## config.mk

```make
export PLATFORM = ihp-sg13g2
export DESIGN_NAME = register_dump_controller
export DESIGN_NICKNAME = d
export VERILOG_FILES = /design/src/rtl/register_dump_controller.sv
export SDC_FILE = /design/constraint.sdc
export NUM_CORES = 1
export LEC_CHECK = 0
export ABC_CLOCK_PERIOD_IN_PS = 2800
export BUFFER_PORTS_ARGS = -buffer_cell sg13g2_buf_2
export CAP_MARGIN = 20
export CORE_ASPECT_RATIO = 1.4
export CORE_MARGIN = 24
export CORE_UTILIZATION = 40
export CTS_BUF_LIST = sg13g2_buf_4 sg13g2_buf_8
export CTS_CLUSTER_SIZE = 7
export DETAILED_ROUTE_END_ITERATION = 8
export PLACE_DENSITY_LB_ADDON = 0.3
export SLEW_MARGIN = 10
export SYNTH_ARGS = -nofsm -noshare
export SYNTH_HDL_FRONTEND = slang
export SYNTH_SLANG_ARGS = --single-unit
```

## constraint.sdc

```tcl
create_clock -name i_clock -period 2.8 [get_ports i_clock]
set_clock_uncertainty 0.1 [all_clocks]
set_input_delay 0.56 -clock i_clock [delete_from_list [all_inputs] [get_ports i_clock]]
set_output_delay 0.56 -clock i_clock [all_outputs]
set_load 0.005 [all_outputs]
```

## src/rtl/register_dump_controller.sv

```systemverilog
// Freezes the pipeline and streams the 32-entry register file out MSB-first over a byte-wide valid/ready link.
// Optional: define REG_DUMP_CHECKSUM_EN to append a running-XOR checksum byte after the last register.
module register_dump_controller #(
  parameter int NB_DATA        = 32,
  parameter int NB_REG_ADDRESS = 5,
  parameter int NB_BYTE        = 8,
  parameter int N_REGISTERS    = 32
) (
  input  logic                      i_clock,
  input  logic                      i_reset,
  input  logic                      i_start,
  output logic                      o_halt_request,
  input  logic                      i_halt_ack,
  output logic [NB_REG_ADDRESS-1:0] o_debug_read_reg_address,
  input  logic [NB_DATA-1:0]        i_debug_read_reg,
  output logic [NB_BYTE-1:0]        o_tx_data,
  output logic                      o_tx_valid,
  input  logic                      i_tx_ready,
  output logic                      o_busy,
  output logic                      o_done
);

  localparam int N_BYTES = NB_DATA / NB_BYTE;
  localparam int NB_IDX  = (N_BYTES > 1) ? $clog2(N_BYTES) : 1;
  localparam logic [NB_IDX-1:0]         LAST_IDX  = NB_IDX'(N_BYTES - 1);
  localparam logic [NB_REG_ADDRESS-1:0] LAST_ADDR = NB_REG_ADDRESS'(N_REGISTERS - 1);

  // state     | meaning
  // IDLE      | waiting for i_start
  // HALT_WAIT | halt requested, waiting for i_halt_ack
  // LOAD      | capture register word at current address
  // SEND      | shift four bytes out MSB-first
  // CHECKSUM  | present the XOR checksum byte (checksum build only)
  // DONE      | one-cycle completion pulse, then release halt
  typedef enum logic [2:0] {
    S_IDLE,
    S_HALT_WAIT,
    S_LOAD,
    S_SEND,
`ifdef REG_DUMP_CHECKSUM_EN
    S_CHECKSUM,
`endif
    S_DONE
  } state_t;

  state_t                    state_q, state_d;
  logic [NB_REG_ADDRESS-1:0] addr_q, addr_d;
  logic [NB_DATA-1:0]        word_q, word_d;
  logic [NB_IDX-1:0]         idx_q, idx_d;
  logic [NB_BYTE-1:0]        tx_data_q, tx_data_d;
  logic                      tx_valid_q, tx_valid_d;
  logic                      halt_q, halt_d;
  logic                      busy_q, busy_d;
  logic                      done_q, done_d;
`ifdef REG_DUMP_CHECKSUM_EN
  logic [NB_BYTE-1:0]        chk_q, chk_d;
`endif
  logic                      xfer;

  assign xfer = tx_valid_q && i_tx_ready;

  always_ff @(posedge i_clock or posedge i_reset) begin
    if (i_reset) begin
      state_q    <= S_IDLE;
      addr_q     <= '0;
      word_q     <= '0;
      idx_q      <= '0;
      tx_data_q  <= '0;
      tx_valid_q <= 1'b0;
      halt_q     <= 1'b0;
      busy_q     <= 1'b0;
      done_q     <= 1'b0;
`ifdef REG_DUMP_CHECKSUM_EN
      chk_q      <= '0;
`endif
    end else begin
      state_q    <= state_d;
      addr_q     <= addr_d;
      word_q     <= word_d;
      idx_q      <= idx_d;
      tx_data_q  <= tx_data_d;
      tx_valid_q <= tx_valid_d;
      halt_q     <= halt_d;
      busy_q     <= busy_d;
      done_q     <= done_d;
`ifdef REG_DUMP_CHECKSUM_EN
      chk_q      <= chk_d;
`endif
    end
  end

  always_comb begin
    state_d    = state_q;
    addr_d     = addr_q;
    word_d     = word_q;
    idx_d      = idx_q;
    tx_data_d  = tx_data_q;
    tx_valid_d = tx_valid_q;
    halt_d     = halt_q;
    busy_d     = busy_q;
    done_d     = 1'b0;
`ifdef REG_DUMP_CHECKSUM_EN
    chk_d      = chk_q;
`endif
    case (state_q)
      S_IDLE: begin
        if (i_start) begin
          state_d = S_HALT_WAIT;
          halt_d  = 1'b1;
          busy_d  = 1'b1;
          addr_d  = '0;
`ifdef REG_DUMP_CHECKSUM_EN
          chk_d   = '0;
`endif
        end
      end
      S_HALT_WAIT: begin
        if (i_halt_ack) state_d = S_LOAD;
      end
      S_LOAD: begin
        word_d     = i_debug_read_reg;
        tx_data_d  = i_debug_read_reg[NB_DATA-1 -: NB_BYTE];
        tx_valid_d = 1'b1;
        idx_d      = '0;
        state_d    = S_SEND;
      end
      S_SEND: begin
        if (xfer) begin
`ifdef REG_DUMP_CHECKSUM_EN
          chk_d = chk_q ^ tx_data_q;
`endif
          if (idx_q != LAST_IDX) begin
            idx_d     = idx_q + NB_IDX'(1);
            word_d    = word_q << NB_BYTE;
            tx_data_d = word_q[NB_DATA-NB_BYTE-1 -: NB_BYTE];
          end else if (addr_q != LAST_ADDR) begin
            tx_valid_d = 1'b0;
            addr_d     = addr_q + NB_REG_ADDRESS'(1);
            state_d    = S_LOAD;
          end else begin
`ifdef REG_DUMP_CHECKSUM_EN
            // Checksum goes out back-to-back so it costs a single extra cycle.
            tx_data_d  = chk_q ^ tx_data_q;
            state_d    = S_CHECKSUM;
`else
            tx_valid_d = 1'b0;
            addr_d     = '0;
            done_d     = 1'b1;
            state_d    = S_DONE;
`endif
          end
        end
      end
`ifdef REG_DUMP_CHECKSUM_EN
      S_CHECKSUM: begin
        if (xfer) begin
          tx_valid_d = 1'b0;
          addr_d     = '0;
          done_d     = 1'b1;
          state_d    = S_DONE;
        end
      end
`endif
      S_DONE: begin
        state_d = S_IDLE;
        halt_d  = 1'b0;
        busy_d  = 1'b0;
      end
      default: begin
        state_d = S_IDLE;
      end
    endcase
  end

  assign o_halt_request           = halt_q;
  assign o_debug_read_reg_address = addr_q;
  assign o_tx_data                = tx_data_q;
  assign o_tx_valid               = tx_valid_q;
  assign o_busy                   = busy_q;
  assign o_done                   = done_q;

endmodule

```

==> results of run 1 <==
==> worst max path at each step <==
stage	slack, ns	startpoint	cells past startpoint	to
final	1.22	i_tx_ready	6	word_q[16]
after global routing	1.17	i_tx_ready	6	word_q[11]
after CTS	1.23	i_tx_ready	6	word_q[11]
after detailed placement	0.99	i_tx_ready	6	word_q[16]
after global placement	1.02	i_tx_ready	6	word_q[23]
after floorplan	1.15	i_reset	1	idx_q[0]
==> logic make-up after synthesis <==
family	after synthesis	share of synthesized area
and+or+nand+nor	38	0.0953
buffers and inverters	17	0.0479
AOI/OAI and AO/OA	29	0.0793
muxes	49	0.223
DFF	45	0.554
==> sequential cells by signal, indices dropped and copies added (netlist names) <==
name	count
o_debug_read_reg_address	5
state_q	3
o_busy	1
word_q	24
o_done	1
idx_q	2
o_tx_data	8
o_tx_valid	1
==> layout make-up <==
type                    count  area (um2)
repair buffers             68         590
fillers                   566        4970
flip-flops and latches     45        2200
clock inverters             3        16.3
inverters                   6        32.7
multi-input cells         116        1580
clock buffers               9         131
==> critical path, delay by kind of cell <==
kind                   cells  cell delay [ns]
AO/OA/AOI/OAI              2             0.40
buffers and inverters      2             0.36
AND/OR/NAND/NOR            1             0.05
multiplexers               1             0.21
==> per-layer routing <==
metal	share of wire	track usage	wire length, um
Metal2	0.59	0.124	4250
Metal3	0.41	0.0708	2930
Metal4	0.0029	0	21
Metal5	0	0	0
==> cells in the mapped netlist (all sizes together) <==
library cell and instances:
a22oi 1, and4 2, nand4 4, buf 11, a21oi 11, nor2 4
nand3 2, nor2b 2, o21ai 3, nor3 1, mux2 49, nand2 2
nand2b 3, dfrbpq 45, inv 6, or2 2, and2 10, a21o 14
and3 2, nand3b 4
==> report_power, final <==
group          switching (mW)  internal [mW]  total [mW]
Clock                   0.138          0.121       0.259
Sequential              0.115           1.24        1.35
Combinational           0.277          0.455       0.732
Total                   0.530           1.82        2.34
==> qor.yml, run 1 <==
outcome:
  status: "finished, final reports clean"
sta:
  whs_ns: 0.197
  drv_slew: 0
  tightestPinTransition_ns: 0.429
  rsz0062_at_grt: "false"
  finalWorstSetupSlack_ns: 1.22
  drv_fanout: 0
  finalHoldViolations: 0
  timing.slew.headroom: 0.829
  timing.fmax_mhz: 634
  tns_ns: 0
  setup_viol: 0
  fin_crit_ns: 1.58
  fin_crit_sh: 0.563
critical_path:
  cpPeakStageDelay_ns: 0.36
  crit_chain: "buf_2 > nand2_1 > a21oi_1 > o21ai_1 > buf_1 > mux2_1"
  cp-end-kind: "flop"
  worstReg2RegEnd: "word_q[11]"
  cp-start-kind: "input pin"
  r2r_start: "state_q[0]"
  cpMaxStageDelayCell: "o21ai_1"
  path_class: "input pin to flop"
  worstRegToRegCells: 5
  critPathRequiredTime_ns: 2.81
  cp.arrival_ns: 1.59
  reg2reg_slack_ns: 1.30
  critPathMaxFanout: 8
placement:
  place_hpwl_um: 5720
  dp_cells: 235
  finalWeightedCongestion: 0.517
  place_area_mm2: 0.00441
  numPortBuffers: 53
  place_ws_ns: 0.986
detailed_routing:
  postRouteAntennaNets: 0
  drc: 0
  vias: 1424
  dr.pass1.iters: 4
  viasPerCell: 5.77
  dr.first_iter.drc_count: 94
  wl_um: 7210
  wl_per_cell_um: 29.2
clocking:
  htreeDepth: 3
  cts_hold_buf: 0
  cts_buffers: 9
  post-cts-setup-buffers: 0
  cts-root-buf: "buf_4"
  ctsResizeCount: 0
  cts_tree: "done"
  clkTransAtPathRegs_ns: 0.04
  clockBufferDepth: 2
  cts_num_sinks: 45
  clk_latency_ns: 0.23
synthesis:
  ys_seq_elements: 45
  yosys_warnings: 1
  synth_top_area_frac: 0.554
  yosysSeqAreaShare: 0.554
  netlist_top_cells_area: "dfrbpq_1, mux2_1, a21o_1, a21oi_1, buf_8"
  syn_area_per_cell_um2: 22.4
  synth_cell_type_count: 25
  synthCells: 178
  yosysTopAreaCell: "dfrbpq_1"
  syn-num-nets: 215
  synthesis.area_mm2: 0.00398
die:
  core_mm2: 0.00953
  dieWidth_um: 132
  io_pins: 54
  dieArea_mm2: 0.0220
  start_util: 0.418
  fp-row-count: 30
  die_h_um: 166
  taps: 0
min_path:
  holdPathStages: 2
  min_to: "o_busy"
  min_from: "o_busy"
  worstHoldPathType: "flop to flop"
global_routing:
  antenna_found_initial: 0
  grt_max_degree: 9
  first_global_vias: 1648
  grt_pass1_wl_um: 11200
  gr-usage-all-layers: 0.0472
  grt_overflow_total: 0
finish:
  final_area_mm2: 0.00456
  layout_common_cells: "buf_2, mux2_1, dfrbpq_1"
  nNetsFinal: 283
  finalNonFillerCells: 247
  fin_util: 0.478
  antennaDiodeCount: 0
  syn2layout_area_growth_pct: 14.5
  final_common_cell: "buf_2"
  drive_gt1_frac: 0.259
power_and_ir_drop:
  p_leak_nw: 334
  irDropWorstVdd_mv: 3.69
  powerDensity_mw_per_mm2: 514
  power_mw: 2.34
run:
  maxCapViolCount: 0
Note: power is estimated with default switching activity, not from simulation.
==> run 2, diff against run 1 <==
--- a/config.mk
+++ b/config.mk
@@ -5,7 +5,7 @@
 export SDC_FILE = /design/constraint.sdc
 export NUM_CORES = 1
 export LEC_CHECK = 0
-export ABC_CLOCK_PERIOD_IN_PS = 2800
+export ABC_CLOCK_PERIOD_IN_PS = 1650
 export BUFFER_PORTS_ARGS = -buffer_cell sg13g2_buf_2
 export CAP_MARGIN = 20
 export CORE_ASPECT_RATIO = 1.4
==> constraint.sdc (replaced) <==
create_clock -name i_clock -period 1.65 [get_ports i_clock]
set_clock_uncertainty 0.1 [all_clocks]
set_input_delay 0.33 -clock i_clock [delete_from_list [all_inputs] [get_ports i_clock]]
set_output_delay 0.33 -clock i_clock [all_outputs]
set_load 0.005 [all_outputs]
==> run 2 against run 1 <==
  * Clock power grew 73%
  * First-iteration DRC count grew 18%
  * Hold slack gained 0.0032 ns
  * Critical path depth shrank 2
  * Global-route usage shrank 0.25 points
  * Worst setup slack lost 0.84 ns
  * Critical endpoint is now o_tx_data[5]
  * Largest cell class unchanged
==> qor.yml, run 2 (same netlist as run 1, synthesis figures left out) <==
critical_path:
  cpMaxStageDelayCell: "dfrbpq_1"  # was o21ai_1
  cp.arrival_ns: 1.28  # was 1.59 ns
  cp-start-kind: "flop"  # was input pin
  path_class: "flop to flop"  # was input pin to flop
  cp-end-kind: "flop"  # unchanged
  critical_path_buf_inv_count: 2  # unchanged
  crit_chain: "inv_1 > o21ai_1 > buf_2 > mux2_1"  # was buf_2 > nand2_1 > a21oi_1 > o21ai_1 > buf_1 > mux2_1
  reg2reg_slack_ns: 0.38  # was 1.30 ns
  cpPeakStageDelay_ns: 0.29  # was 0.36 ns
  crit_family: "buffers and inverters"  # was compound AO/OA/AOI/OAI gates
  r2r_start: "state_q[0]"  # unchanged
  worstRegToRegCells: 4  # was 5
  worstReg2RegEnd: "o_tx_data[5]"  # was word_q[11]
  crit_cells: 4  # was 6
  critPathRequiredTime_ns: 1.66  # was 2.81 ns
  critPathMaxFanout: 8  # unchanged
detailed_routing:
  wl_per_cell_um: 27.5  # was 29.2 um
  wl_um: 6880  # was 7210 um
  viasPerCell: 5.87  # was 5.77
  vias: 1468  # was 1424
  drc: 0  # unchanged
  postRouteAntennaNets: 0  # unchanged
  dr.pass1.iters: 4  # unchanged
  dr.first_iter.drc_count: 111  # was 94
die:
  taps: 0  # unchanged
  core_mm2: 0.00953  # unchanged
  fp-row-count: 30  # unchanged
  dieWidth_um: 132  # unchanged
  dieArea_mm2: 0.0220  # unchanged
  die_h_um: 166  # unchanged
  start_util: 0.418  # unchanged
  io_pins: 54  # unchanged
clocking:
  cts_tree: "done"  # unchanged
  cts_num_sinks: 45  # unchanged
  cts_buffers: 9  # unchanged
  clkTransAtPathRegs_ns: 0.04  # about the same
  cts_hold_buf: 0  # unchanged
  clockBufferDepth: 2  # unchanged
  post-cts-setup-buffers: 0  # unchanged
  htreeDepth: 3  # unchanged
  cts-root-buf: "buf_4"  # unchanged
  ctsResizeCount: 0  # unchanged
  clk_latency_ns: 0.23  # about the same
finish:
  antennaDiodeCount: 0  # unchanged
  n_fill_cell: 553  # was 566
  nNetsFinal: 286  # was 283
  drive_gt1_frac: 0.276  # was 0.259
  top_register: "word_q"  # unchanged
  syn2layout_area_growth_pct: 15.7  # was 14.5%
  final_common_cell: "buf_2"  # unchanged
  layout_common_cells: "buf_2, mux2_1, dfrbpq_1"  # unchanged
  largest_reg_flops: 24  # unchanged
power_and_ir_drop:
  p_leak_nw: 334  # about the same
  powerDensity_mw_per_mm2: 867  # was 514 mW/mm2
  power_mw: 3.99  # was 2.34 mW
  irDropWorstVdd_mv: 4.62  # was 3.69 mV
global_routing:
  grt_overflow_total: 0  # unchanged
  grt_pass1_wl_um: 10700  # was 11200 um
  antenna_found_initial: 0  # unchanged
  gr-usage-all-layers: 0.0447  # was 0.0472
  grt_max_degree: 9  # unchanged
  first_global_vias: 1659  # was 1648
sta:
  tightestPinTransition_ns: 0.306  # was 0.429 ns
  whs_ns: 0.201  # was 0.197 ns
  drv_fanout: 0  # unchanged
  finalWorstSetupSlack_ns: 0.379  # was 1.22 ns
  fin_crit_ns: 1.27
  timing.slew.headroom: 0.878  # was 0.829
  finalHoldViolations: 0  # unchanged
  timing.fmax_mhz: 787
  tns_ns: 0  # unchanged
  setup_viol: 0  # unchanged
  rsz0062_at_grt: "false"  # unchanged
  fin_crit_sh: 0.770
  drv_slew: 0  # unchanged
min_path:
  holdPathStages: 2  # unchanged
  min_from: "o_busy"  # unchanged
  worstHoldPathType: "flop to flop"  # unchanged
  min_to: "o_busy"  # unchanged
placement:
  finalWeightedCongestion: 0.516  # was 0.517
  numPortBuffers: 53  # unchanged
  place_ws_ns: 0.216  # was 0.986 ns
  place_hpwl_um: 5480  # was 5720 um
run:
  maxCapViolCount: 0  # unchanged
outcome:
  status: "finished, final reports clean"  # unchanged
run 2: worst max-delay path by stage:
stage | startpoint | endpoint | slack (ns)
after CTS | state_q[0] | o_tx_data[5] | 0.33
after floorplan | i_reset | idx_q[0] | 0.23
after detailed placement | i_tx_ready | o_tx_data[5] | 0.22
after global routing | state_q[0] | word_q[18] | 0.26
after global placement | i_tx_ready | o_tx_data[1] | 0.25
final | state_q[0] | o_tx_data[5] | 0.38
run 2: area by class of cell:
class | count | area, um2 | area share
Clock buffer | 9 | 131 | 0.0284
Clock inverter | 3 | 16.3 | 0.00355
Inverter | 6 | 32.7 | 0.00709
Multi-Input combinational cell | 116 | 1580 | 0.344
Sequential cell | 45 | 2200 | 0.479
Timing Repair Buffer | 71 | 635 | 0.138
run 2: power by group:
| group | internal, mW | switching, mW | total [mW] |
|---|---|---|---|
| Clock | 0.206 | 0.242 | 0.448 |
| Sequential | 2.10 | 0.194 | 2.30 |
| Combinational | 0.789 | 0.458 | 1.25 |
run 2: per-stage QoR:
step                cell area [um2]  std cells  utilization
floorplan                      3980        178            -
global placement               4460        238        0.468
detailed placement             4460        238        0.468
CTS                            4600        250        0.483
global route                   4600        250        0.483
finish                         4600        250        0.483
run 2: routing by layer:
metal | wire length [um] | up-vias | share of wire | GRT usage
Metal1 | - | 809 | - | -
Metal2 | 3840 | 643 | 0.56 | 0.114
Metal3 | 2980 | 16 | 0.43 | 0.0693
Metal4 | 59 | 0 | 0.0086 | 0
Metal5 | 0 | - | 0 | 0
run 2: worst register-to-register path, stage delays in order, from the launching register on:
cell	delay, ns
dfrbpq_1	0.29
inv_1	0.08
o21ai_1	0.27
buf_2	0.23
mux2_1	0.19
==> run 3, diff against run 2 <==
--- a/config.mk
+++ b/config.mk
@@ -5,7 +5,7 @@
 export SDC_FILE = /design/constraint.sdc
 export NUM_CORES = 1
 export LEC_CHECK = 0
-export ABC_CLOCK_PERIOD_IN_PS = 1650
+export ABC_CLOCK_PERIOD_IN_PS = 1300
 export BUFFER_PORTS_ARGS = -buffer_cell sg13g2_buf_2
 export CAP_MARGIN = 20
 export CORE_ASPECT_RATIO = 1.4
==> constraint.sdc (replaced) <==
create_clock -name i_clock -period 1.3 [get_ports i_clock]
set_clock_uncertainty 0.1 [all_clocks]
set_input_delay 0.26 -clock i_clock [delete_from_list [all_inputs] [get_ports i_clock]]
set_output_delay 0.26 -clock i_clock [all_outputs]
set_load 0.005 [all_outputs]
==> run 3 against run 2 <==
  * Fmax is 13% higher
  * Critical path depth rose by 1
  * Clock power increased by 25%
  * Non-clock buffer count up 1
  * Largest cell class unchanged
  * Sequential share of layout area is 0.67 points lower
  * Via count grew 0.48%
  * Highest routed layer unchanged
==> qor.yml, run 3 (same netlist as run 1, synthesis figures left out) <==
detailed_routing:
  dr.first_iter.drc_count: 86  # was 111
  metal3_length_um: 3070  # was 2980 um
  wl_um: 6860  # was 6880 um
  drc: 0  # unchanged
  metal4RoutedLength_um: 66  # was 59 um
  viasPerCell: 5.88  # was 5.87
  vias: 1475  # was 1468
  postRouteAntennaNets: 0  # unchanged
  dr.pass1.iters: 3  # was 4
  wl_metal2_um: 3720  # was 3840 um
  wl_per_cell_um: 27.3  # was 27.5 um
finish:
  layout_common_cells: "buf_2, mux2_1, dfrbpq_1"  # unchanged
  largest_reg_flops: 24  # unchanged
  top_register: "word_q"  # unchanged
  final_common_cell: "buf_2"  # unchanged
  nNetsFinal: 287  # was 286
  syn2layout_area_growth_pct: 17.3  # was 15.7%
  drive_gt1_frac: 0.303  # was 0.276
  antennaDiodeCount: 0  # unchanged
global_routing:
  first_global_vias: 1625  # was 1659
  grt_overflow_total: 0  # unchanged
  grt_pass1_wl_um: 10800  # was 10700 um
  gr-usage-all-layers: 0.0444  # was 0.0447
  grt_max_degree: 9  # unchanged
  antenna_found_initial: 0  # unchanged
placement:
  numPortBuffers: 53  # unchanged
  place_hpwl_um: 5470  # was 5480 um
  place_ws_ns: 0.100  # was 0.216 ns
  finalWeightedCongestion: 0.505  # was 0.516
outcome:
  status: "finished, final reports clean"  # unchanged
critical_path:
  cpMaxStageDelayCell: "dfrbpq_1"  # unchanged
  path_class: "flop to flop"  # unchanged
  cp-start-kind: "flop"  # unchanged
  critPathRequiredTime_ns: 1.31  # was 1.66 ns
  cpPeakStageDelay_ns: 0.22  # was 0.29 ns
  cp_common_cell: "and2_1"
  cp.arrival_ns: 1.13  # was 1.28 ns
  crit_chain: "nor2b_2 > and2_1 > buf_1 > and2_1 > a21o_1"  # was inv_1 > o21ai_1 > buf_2 > mux2_1
  cp-end-kind: "flop"  # unchanged
  critPathMaxFanout: 8  # unchanged
sta:
  fin_crit_ns: 1.12  # was 1.27 ns
  rsz0062_at_grt: "false"  # unchanged
  tightestPinTransition_ns: 0.220  # was 0.306 ns
  fin_crit_sh: 0.863  # was 0.770
  timing.fmax_mhz: 891  # was 787 MHz
  drv_slew: 0  # unchanged
  finalHoldViolations: 0  # unchanged
  drv_fanout: 0  # unchanged
  tns_ns: 0  # unchanged
  finalWorstSetupSlack_ns: 0.178  # was 0.379 ns
  setup_viol: 0  # unchanged
  timing.slew.headroom: 0.912  # was 0.878
clocking:
  cts_tree: "done"  # unchanged
  cts_hold_buf: 0  # unchanged
  cts-root-buf: "buf_4"  # unchanged
  post-cts-setup-buffers: 0  # unchanged
  htreeDepth: 3  # unchanged
  clockBufferDepth: 2  # unchanged
  ctsResizeCount: 0  # unchanged
  cts_buffers: 9  # unchanged
  clkTransAtPathRegs_ns: 0.04  # about the same
  clk_latency_ns: 0.22  # was 0.23 ns
  cts_num_sinks: 45  # unchanged
power_and_ir_drop:
  irDropWorstVdd_mv: 6.18  # was 4.62 mV
  powerDensity_mw_per_mm2: 1100  # was 867 mW/mm2
  p_leak_nw: 327  # was 334 nW
die:
  io_pins: 54  # unchanged
  dieArea_mm2: 0.0220  # unchanged
  dieWidth_um: 132  # unchanged
  taps: 0  # unchanged
  die_h_um: 166  # unchanged
  start_util: 0.418  # unchanged
  fp-row-count: 30  # unchanged
  core_mm2: 0.00953  # unchanged
run:
  maxCapViolCount: 0  # unchanged
min_path:
  worstHoldPathType: "input pin to flop"  # was flop to flop
-- run 3: cell count changes in the layout (fill, tap and decap cells not counted) --
cell | before | now
buf_1 | 13 | 8
buf_2 | 57 | 58
buf_4 | 9 | 12
buf_8 | 1 | 3
inv_1 | 9 | 8
inv_2 | 0 | 1
-- run 3: report_power, final --
group	internal (mW)	switching (mW)	total [mW]
Combinational	1.07	0.593	1.66
Clock	0.261	0.297	0.559
Sequential	2.67	0.243	2.91
Total	4.00	1.13	5.13
-- run 3: worst max-delay path: cells and delay by family (launching register included) --
family	cells	cell delay [ns]
AND/OR/NAND/NOR	3	0.50
AO/OA/AOI/OAI	1	0.06
buffers and inverters	1	0.13
flip-flops	1	0.22
-- run 3: final cells by class --
class | count | area, um2
fillers | 576 | 4860
flip-flops and latches | 45 | 2200
multi-input cells | 116 | 1580
repair buffers | 72 | 699
clock buffers | 9 | 131
inverters | 6 | 34.5
clock inverters | 3 | 16.3
-- run 3: final timing paths --
kind                                 start    endpoint  slack (ns)  depth (start not counted)
worst max-delay path            state_q[1]   word_q[7]        0.18                          5
max in group asynchronous          i_reset  word_q[23]        0.60                          4
min in group asynchronous          i_reset   word_q[6]        0.18                          2
worst max register to register  state_q[1]   word_q[7]        0.18                          5
worst min register to register   word_q[6]   word_q[6]        0.21                          1
worst min-delay path               i_start      o_busy        0.14                          3
-- run 3: per-stage QoR --
stage	power [mW]	cell area (um2)	hold WS, ns	cells	util
floorplan	4.22	3980	0.177	178	-
global placement	4.59	4520	0.187	239	0.475
detailed placement	4.62	4520	0.198	239	0.475
CTS	5.18	4670	0.123	251	0.490
global route	5.43	4670	0.107	251	0.490
finish	5.13	4670	0.137	251	0.490
-- run 3: metal layers --
layer	GRT usage	part of all wire	up-vias
Metal5	0	0	-
Metal4	0	0.0096	0
Metal3	0.0706	0.45	12
Metal2	0.111	0.54	655
Metal1	-	-	808
